### src/rtl/div_pkg.sv
// Shared definitions for the Goldschmidt divider: controller states,
// datapath multiplicand-select encodings and the default operand width.
package div_pkg;

    localparam int DIV_WIDTH = 16;

    // Controller sequencing states
    typedef enum logic [2:0] {
        IDLE    = 3'd0,
        INIT_D  = 3'd1,
        INIT_N  = 3'd2,
        ITER_D  = 3'd3,
        ITER_N  = 3'd4,
        CAPTURE = 3'd5
    } state_t;

    // sel_ND_mux encodings: which pair the datapath multiplier uses
    localparam logic [1:0] SEL_IA_D = 2'b00;
    localparam logic [1:0] SEL_IA_N = 2'b01;
    localparam logic [1:0] SEL_K_D  = 2'b10;
    localparam logic [1:0] SEL_K_N  = 2'b11;

endpackage : div_pkg

### src/rtl/goldschmidt_ctrl.sv
// Sequencing controller for the Goldschmidt divider datapath. Latches one
// request, walks the datapath through the initial IA products and ITERS
// K-refinement pairs, then captures the datapath result as the quotient.
// All control outputs are decoded from the registered state only.
module goldschmidt_ctrl
    import div_pkg::*;
#(
    parameter int WIDTH = DIV_WIDTH,
    parameter int ITERS = 4
) (
    input  logic             clk,
    input  logic             reset,
    input  logic             start,
    input  logic [WIDTH-1:0] n_in,
    input  logic [WIDTH-1:0] d_in,
    input  logic [WIDTH-1:0] ia_in,
    input  logic [WIDTH-1:0] result,
    output logic [WIDTH-1:0] N,
    output logic [WIDTH-1:0] D,
    output logic [WIDTH-1:0] IA,
    output logic             load_regN,
    output logic             load_regD,
    output logic [1:0]       sel_ND_mux,
    output logic             sel_K_mux,
    output logic             busy,
    output logic [WIDTH-1:0] q,
    output logic             q_valid
);

    localparam int CW = $clog2(ITERS + 1);
    localparam logic [CW-1:0] LAST_ITER = CW'(ITERS - 1);

    // A schedule with no refinement pass is meaningless; reject it early.
    generate
        if (ITERS < 1) begin : g_bad_iters
            $error("goldschmidt_ctrl: ITERS must be at least 1");
        end
    endgenerate

    state_t           state_q, state_d;
    logic [CW-1:0]    iter_cnt_q, iter_cnt_d;
    logic [WIDTH-1:0] n_q, d_q, ia_q, q_q;
    logic             q_valid_q;

    // Next-state logic: linear schedule with one loop over the K pairs.
    always_comb begin
        state_d    = state_q;
        iter_cnt_d = iter_cnt_q;
        case (state_q)
            IDLE: begin
                if (start) begin
                    state_d    = INIT_D;
                    iter_cnt_d = '0;
                end
            end
            INIT_D:  state_d = INIT_N;
            INIT_N:  state_d = ITER_D;
            ITER_D:  state_d = ITER_N;
            ITER_N: begin
                iter_cnt_d = iter_cnt_q + CW'(1);
                if (iter_cnt_q == LAST_ITER) begin
                    state_d = CAPTURE;
                end else begin
                    state_d = ITER_D;
                end
            end
            CAPTURE: state_d = IDLE;
            default: state_d = IDLE;
        endcase
    end

    // Moore decode of datapath controls; IDLE and CAPTURE leave them inactive.
    always_comb begin
        load_regN  = 1'b0;
        load_regD  = 1'b0;
        sel_ND_mux = SEL_IA_D;
        sel_K_mux  = 1'b0;
        case (state_q)
            INIT_D: begin
                load_regD  = 1'b1;
                sel_ND_mux = SEL_IA_D;
                sel_K_mux  = 1'b1;
            end
            INIT_N: begin
                load_regN  = 1'b1;
                sel_ND_mux = SEL_IA_N;
                sel_K_mux  = 1'b1;
            end
            ITER_D: begin
                load_regD  = 1'b1;
                sel_ND_mux = SEL_K_D;
            end
            ITER_N: begin
                load_regN  = 1'b1;
                sel_ND_mux = SEL_K_N;
            end
            default: begin
                load_regN  = 1'b0;
            end
        endcase
    end

    // State, counter, operand hold and quotient capture registers.
    always_ff @(posedge clk) begin
        if (reset) begin
            state_q    <= IDLE;
            iter_cnt_q <= '0;
            n_q        <= '0;
            d_q        <= '0;
            ia_q       <= '0;
            q_q        <= '0;
            q_valid_q  <= 1'b0;
        end else begin
            state_q    <= state_d;
            iter_cnt_q <= iter_cnt_d;
            // Operands change only on an accept, so they stay stable for
            // the whole divide and until the next request is taken.
            if (state_q == IDLE && start) begin
                n_q  <= n_in;
                d_q  <= d_in;
                ia_q <= ia_in;
            end
            if (state_q == CAPTURE) begin
                q_q <= result;
            end
            q_valid_q <= (state_q == CAPTURE);
        end
    end

    assign busy    = (state_q != IDLE);
    assign N       = n_q;
    assign D       = d_q;
    assign IA      = ia_q;
    assign q       = q_q;
    assign q_valid = q_valid_q;

endmodule : goldschmidt_ctrl

### config.mk
export PLATFORM = asap7
export DESIGN_NAME = goldschmidt_ctrl
export DESIGN_NICKNAME = d
export VERILOG_FILES = /design/src/rtl/div_pkg.sv /design/src/rtl/goldschmidt_ctrl.sv
export SDC_FILE = /design/constraint.sdc
export NUM_CORES = 1
export LEC_CHECK = 0
export BUFFER_PORTS_ARGS = -buffer_cell BUFx2_ASAP7_75t_R
export CAP_MARGIN = 20
export CORE_UTILIZATION = 45
export CORNER = BC
export CTS_BUF_LIST = BUFx4_ASAP7_75t_R BUFx8_ASAP7_75t_R
export CTS_CLUSTER_SIZE = 12
export DETAILED_ROUTE_END_ITERATION = 6
export GPL_TIMING_DRIVEN = 0
export PLACE_DENSITY = 0.85
export SETUP_SLACK_MARGIN = 10.0
export SLEW_MARGIN = 25
export SYNTH_ARGS = -nofsm -noshare
export SYNTH_HDL_FRONTEND = slang
export SYNTH_SLANG_ARGS = --single-unit
export TNS_END_PERCENT = 5
### constraint.sdc
# times in ps, capacitances in fF
create_clock -name clk -period 185 [get_ports clk]
set_input_delay 27.75 -clock clk [delete_from_list [all_inputs] [get_ports clk]]
set_output_delay 27.75 -clock clk [all_outputs]
set_load 0.5 [all_outputs]
==> results of run 1 <==
==> final cells by class <==
class	instances	area [sq um]
clock buffer	10	1.09
inverter	73	3.22
clock inverter	6	0.423
tap	72	2.10
timing repair buffer	206	15.2
sequential	71	20.7
buffer	30	3.21
multi-input combinational	159	16.6
fill	486	32.5
==> layer usage <==
layer	GRT usage (%)	up-vias
M7	0	-
M6	0	0
M5	4.19	0
M4	4.07	78
M3	18.5	245
M2	18.9	1913
M1	-	1535
==> layout by cell type, fill, tap and decap left out <==
cell type and count:
AND2x4 1, AND3x4 1, DFFHQNx1 71, INVx2 4, BUFx3 8, INVx3 3, NAND2x1 16, BUFx4 9
BUFx6f 8, AO21x1 51, BUFx12f 2, AND2x2 1, BUFx4f 2, OR2x2 2, BUFx2 216, XOR2x2 2
NOR2x2 1, BUFx8 1, AND4x1 1, AOI211x1 1, NAND2x2 2, AOI21x1 2, AO32x1 1, NOR2x1 4
OA21x2 1, INVx4 1, INVx1 71, OR3x1 4, OR5x1 1, AND3x1 1, OA211x2 66
==> per-stage QoR <==
| stage | cells | worst slack [ps] | hold slack (ps) | setup TNS, ps |
|---|---|---|---|---|
| after floorplan | 333 | 25.2 | 22.5 | 0 |
| after global placement | 542 | 18.3 | 41.1 | 0 |
| after detailed placement | 542 | 17.9 | 40.7 | 0 |
| after CTS | 624 | -12.2 | 0.207 | -31.9 |
| after global routing | 627 | -16.8 | 0.872 | -56.4 |
| final | 627 | -9.88 | 2.50 | -24.7 |
==> critical path, delay by kind of cell (launching register included) <==
| kind | cells | cell delay [ps] |
|---|---|---|
| flops | 1 | 43 |
| buf+inv | 3 | 38 |
| xor+xnor | 1 | 24 |
| simple gates | 1 | 14 |
==> power by group <==
group / switching [uW] / internal (uW)
combinational: 179 / 266
sequential: 16.0 / 656
clock: 216 / 155
==> path summary, 6_finish.rpt <==
path / start / endpoint / slack (ps) / cells past startpoint
hold / removal: reset / state_q[2]$_SDFFE_PP0P_ / 2 / 3
setup reg to reg: state_q[1]$_SDFFE_PP0P_ / q[12]$_SDFFE_PP0P_ / 21 / 7
setup / recovery: state_q[2]$_SDFFE_PP0P_ / sel_ND_mux[0] / -10 / 5
hold reg to reg: state_q[0]$_SDFFE_PP0P_ / state_q[0]$_SDFFE_PP0P_ / 52 / 2
==> registers in the layout, indices dropped and copies added (netlist names) <==
register,count
state_q,3
iter_cnt_q,3
q_valid,1
D,16
N,16
IA,16
q,16
==> kinds of logic (layout without fill, tap and decap cells) <==
family,after synthesis,in the layout
AOI/OAI and AO/OA,122,122
xor gates and xnor gates,2,2
buffers and inverters,103,325
DFF,71,71
and+or+nand+nor,35,35
==> what timing repair did <==
action	in CTS	in global routing
endpoints found under the setup margin	6	6
pin swaps	2	1
resized for setup	12	2
hold endpoints to repair	64	3
hold buffers	62	3
setup buffers	4	0
==> run metrics, run 1 <==
outcome complete, but fails checks; failing checks setup timing; Rows 36; Most used DFF post-synth DFFHQNx1; Post-Syn Nets 400; top routing layer used M5; fin nets 617; critical path's largest stage delay between 40 and 50 ps; DP Wirelength 759 microns; M4 Wirelength 112 microns; Die Y 11.8 microns; global-route wire length before repair approximately 1700 microns; Synth top area share 47.8%; Max Freq ~5.1 GHz; GR Overflow Total 0; layout cell share with drive strength beyond 1 59.6%; Area Growth Syn to Fin 44.2%; Clk Latency, worst-skew pair 46 ps; Synth cell types 25; Worst setup EP type primary output; Clock Sinks just over 70; most common library cells after synthesis INVx1 (72), DFFHQNx1 (71), OA211x2 (66), AO21x1 (51), BUFx2 (19); crit path launch type flop; total CTS buffers 9; worst vdd ir approximately 0.0085 V; Cell Chain, Critical Path BUFx6f > XOR2x2 > AND2x4 > BUFx6f > BUFx6f; number of H-tree levels 3; pin count of the biggest net entering global routing 13; M2 Wirelength 385 microns; compound-gate portion of the synthesized area 29.5%; Core Area around 95 sq um; most frequent cell after synthesis INVx1; vias after detailed routing 3771; Final setup viols 5; synth warn 1; CP max FO 7; clock period minus worst slack 195 ps; register bit total from synthesis 71; ANT cells 0; Slew @ Worst Pin 32.5 ps; CTS clock-pin slew for the worst setup and hold paths 17 ps; gr usage total 9.28%; num ports 138; final total power ~1500 uW; die width around 12 microns; Worst Path Arrival ~170 ps; sequential share of the synthesized area a little under half; Slew headroom 89.8%; Most Frequent Cell on Critical Path BUFx6f; Leak Pwr 0.0383 uW; Cell Area, Placed around 55 sq um; Initial DRC Count slightly below 70; cell area after synthesis 43.3 sq um; DR pass1 iterations 2; WL M3 493 microns; post-layout util 65.8%; CP required roughly 160 ps; Synth area leader DFFHQNx1; largest cells by area after synthesis DFFHQNx1 (48%), OA211x2 (18%), AO21x1 (10%), INVx1 (7.3%), NAND2x1 (3.2%); clk_skew 2.33 ps; final instance area approximately 62 sq um; GPL Wtd Cong 0.525; largest family of logic cells by synthesized area compound AO/OA/AOI/OAI gates; Final ANT Viol Nets 0; Final Cycle Share 105%; final hold vios 0; CTS tree built; vias in the first global route 3757; Async SR Flop Fraction 0%; adder-cell area share of the yosys netlist 0%; Avg Inst Size Synth ~0.13 sq um; DRC Markers 0; Hold WC Path Type in -> reg; critical path class reg -> out; Slew Limit Fails 0; via/cell ratio 6.01; Buffers on Ports 137; CTS Buffer Depth 2; post-synthesis xor/xnor area fraction less than 1%; routed wire length 1060 microns; post-DR wirelength/cell ~1.7 microns; CTS Root Cell BUFx4; full die area between 100 and 150 sq um; slowest CP cell DFFHQNx1; worst setup margin -9.88 ps; pwr/cell area approximately 24000 nW/um^2; simple-gate portion of the synthesized area 7.71%; RSZ-0062 raised after global routing true; Max Cap Violations 0; cells after synthesis approximately 330; Starting Density a little under half
Note: power is estimated with default switching activity, not from simulation.
==> run 2, diff against run 1 <==
--- a/config.mk
+++ b/config.mk
@@ -9,11 +9,12 @@
 export CAP_MARGIN = 20
 export CORE_UTILIZATION = 45
 export CORNER = BC
-export CTS_BUF_LIST = BUFx4_ASAP7_75t_R BUFx8_ASAP7_75t_R
+export CTS_BUF_LIST = BUFx4_ASAP7_75t_R
 export CTS_CLUSTER_SIZE = 12
 export DETAILED_ROUTE_END_ITERATION = 6
 export GPL_TIMING_DRIVEN = 0
 export PLACE_DENSITY = 0.85
+export RECOVER_POWER = 25
 export SETUP_SLACK_MARGIN = 10.0
 export SLEW_MARGIN = 25
 export SYNTH_ARGS = -nofsm -noshare
==> run 2 against run 1 <==
  * The flow still finishes with violations (setup timing)
  * Sequential power about the same
  * Fmax is 0.21% lower
  * Count of clock-buffer cells in the layout is 1 lower
  * Worst setup slack got worse by 0.41 ps
  * Global-route usage hardly changed
  * Highest routed layer unchanged
  * Hold slack got worse by 0.076 ps
  * Sequential cell count is the same
  * Die area did not move
  * Register-to-register slack hardly changed
  * Clock skew rose by 0.17 ps
  * Utilization decreased by 0.12 points
==> run metrics, run 2 (same netlist as run 1, synthesis figures left out) <==
CP max FO 7; ANT cells 0; Max Cap Violations 0; DP Wirelength 759 microns; Final ANT Viol Nets 0; Buffers on Ports 137; layout cell share with drive strength beyond 1 slightly below 60%; GPL Wtd Cong 0.525; full die area 140 sq um; via/cell ratio 6.07; CP startpoint state_q[2]$_SDFFE_PP0P_; CTS Buffer Depth 2; Final Cycle Share 106%; worst vdd ir between 0.006 and 0.007 V; vias after detailed routing 3807; Leak Pwr 0.0381 uW; Max Freq between 5 and 6 GHz; num ports about 140; number of H-tree levels 3; worst setup margin -10.3 ps; CTS tree built; most common cell after layout, fill and taps aside BUFx2; WL M3 500 microns; worst r2r src state_q[1]$_SDFFE_PP0P_; Hold WC Path Type in -> reg; Slew @ Worst Pin 32.5 ps; Slew headroom about nine tenths; R2R Path End q[12]$_SDFFE_PP0P_; Worst setup EP type primary output; M4 Wirelength 114 microns; Slew Limit Fails 0; vias in the first global route 3764; Rows 36; critical path class reg -> out; GR Overflow Total 0; CP required approximately 160 ps; CTS Root Cell BUFx4; gr usage total 9.31%; outcome complete, but fails checks; pin count of the biggest net entering global routing 13; post-layout util 65.6%; DRC Markers 0; CTS clock-pin slew for the worst setup and hold paths about 17 ps; pwr/cell area 23500 nW/um^2; routed wire length 1060 microns; DR pass1 iterations 3; Core Area ~95 sq um; total CTS buffers 9; Worst Reg-to-Reg Cells 7; post-DR wirelength/cell ~1.7 microns; Die Y 11.8 microns; crit path launch type flop; Initial DRC Count 64; clock period minus worst slack 195 ps; Final setup viols 5; clk_skew 2.50 ps; die width around 12 microns; Reg2Reg Setup Slack 20 ps; Worst Path Arrival approximately 170 ps; failing checks setup timing; final hold vios 0; Clock Sinks around 70; fin nets approximately 600; crit path to sel_ND_mux[0]; final total power 1470 uW; Clk Latency, worst-skew pair 46 ps; Setup TNS Final -26.4 ps; M2 Wirelength 384 microns; global-route wire length before repair between 1500 and 2000 microns; DP Worst Slack ~18 ps; RSZ-0062 raised after global routing true; commonest cells after routing, fill and taps aside BUFx2 (216), DFFHQNx1 (71), INVx1 (71), OA211x2 (66), AO21x1 (51); Area Growth Syn to Fin 44.0%; worst hold margin 2.42 ps; Starting Density 45.6%
-- run 2: cell count changes in the layout (fill, tap and decap cells not counted) --
cell / delta
BUFx8: -1
INVx2: +1
-- run 2: power breakdown --
group	total (uW)	switching, uW	leakage (uW)	internal, uW
registers	672	16.0	0.0115	656
logic	446	180	0.0256	266
clock network	350	217	0.000995	133
-- run 2: stage by stage --
stage,cells,area (sq um)
floorplan,333,43.3
global placement,542,55.4
detailed placement,542,55.4
CTS,625,62.1
global route,627,62.4
finish,627,62.4
-- run 2: worst max-delay path: stages (launching register included) --
cell	delay, ps
DFFHQNx1	43
BUFx6f	17
XOR2x2	24
AND2x4	14
BUFx6f	11
BUFx6f	10
-- run 2: layer usage --
metal  GRT usage (%)  share of wire (%)  up-vias
M3              18.6                 47      251
M5              4.07                6.1        0
M2              19.0                 36     1940
M6                 0                  0        0
M1                 -                  -     1535
M7                 0                  0        -
M4              4.16                 11       81
-- run 2: worst min-delay path by stage --
stage,to,from,cells past startpoint,slack (ps)
6_report,state_q[2]$_SDFFE_PP0P_,reset,3,2
3_3_place_gp,state_q[2]$_SDFFE_PP0P_,reset,2,41
3_5_place_dp,state_q[2]$_SDFFE_PP0P_,reset,2,41
2_1_floorplan,state_q[2]$_SDFFE_PP0P_,reset,1,22
5_1_grt,state_q[2]$_SDFFE_PP0P_,reset,3,0.8
4_1_cts,q[5]$_SDFFE_PP0P_,result[5],2,0.2
-- run 2: layout make-up --
type	instances	area (sq um)
well taps	72	2.10
fillers	486	32.6
multi-input cells	159	16.6
clock inverters	7	0.481
clock buffers	9	0.919
inverters	73	3.22
flip-flops and latches	71	20.7
plain buffers	30	3.21
repair buffers	206	15.2
-- run 2: timing repair --
action                                  CTS  global route
endpoints found under the setup margin    6             6
hold buffers                             63             2
endpoints found under the hold margin    65             2
pin swaps                                 2             1
setup buffers                             4             0
gates resized for setup                  12             2
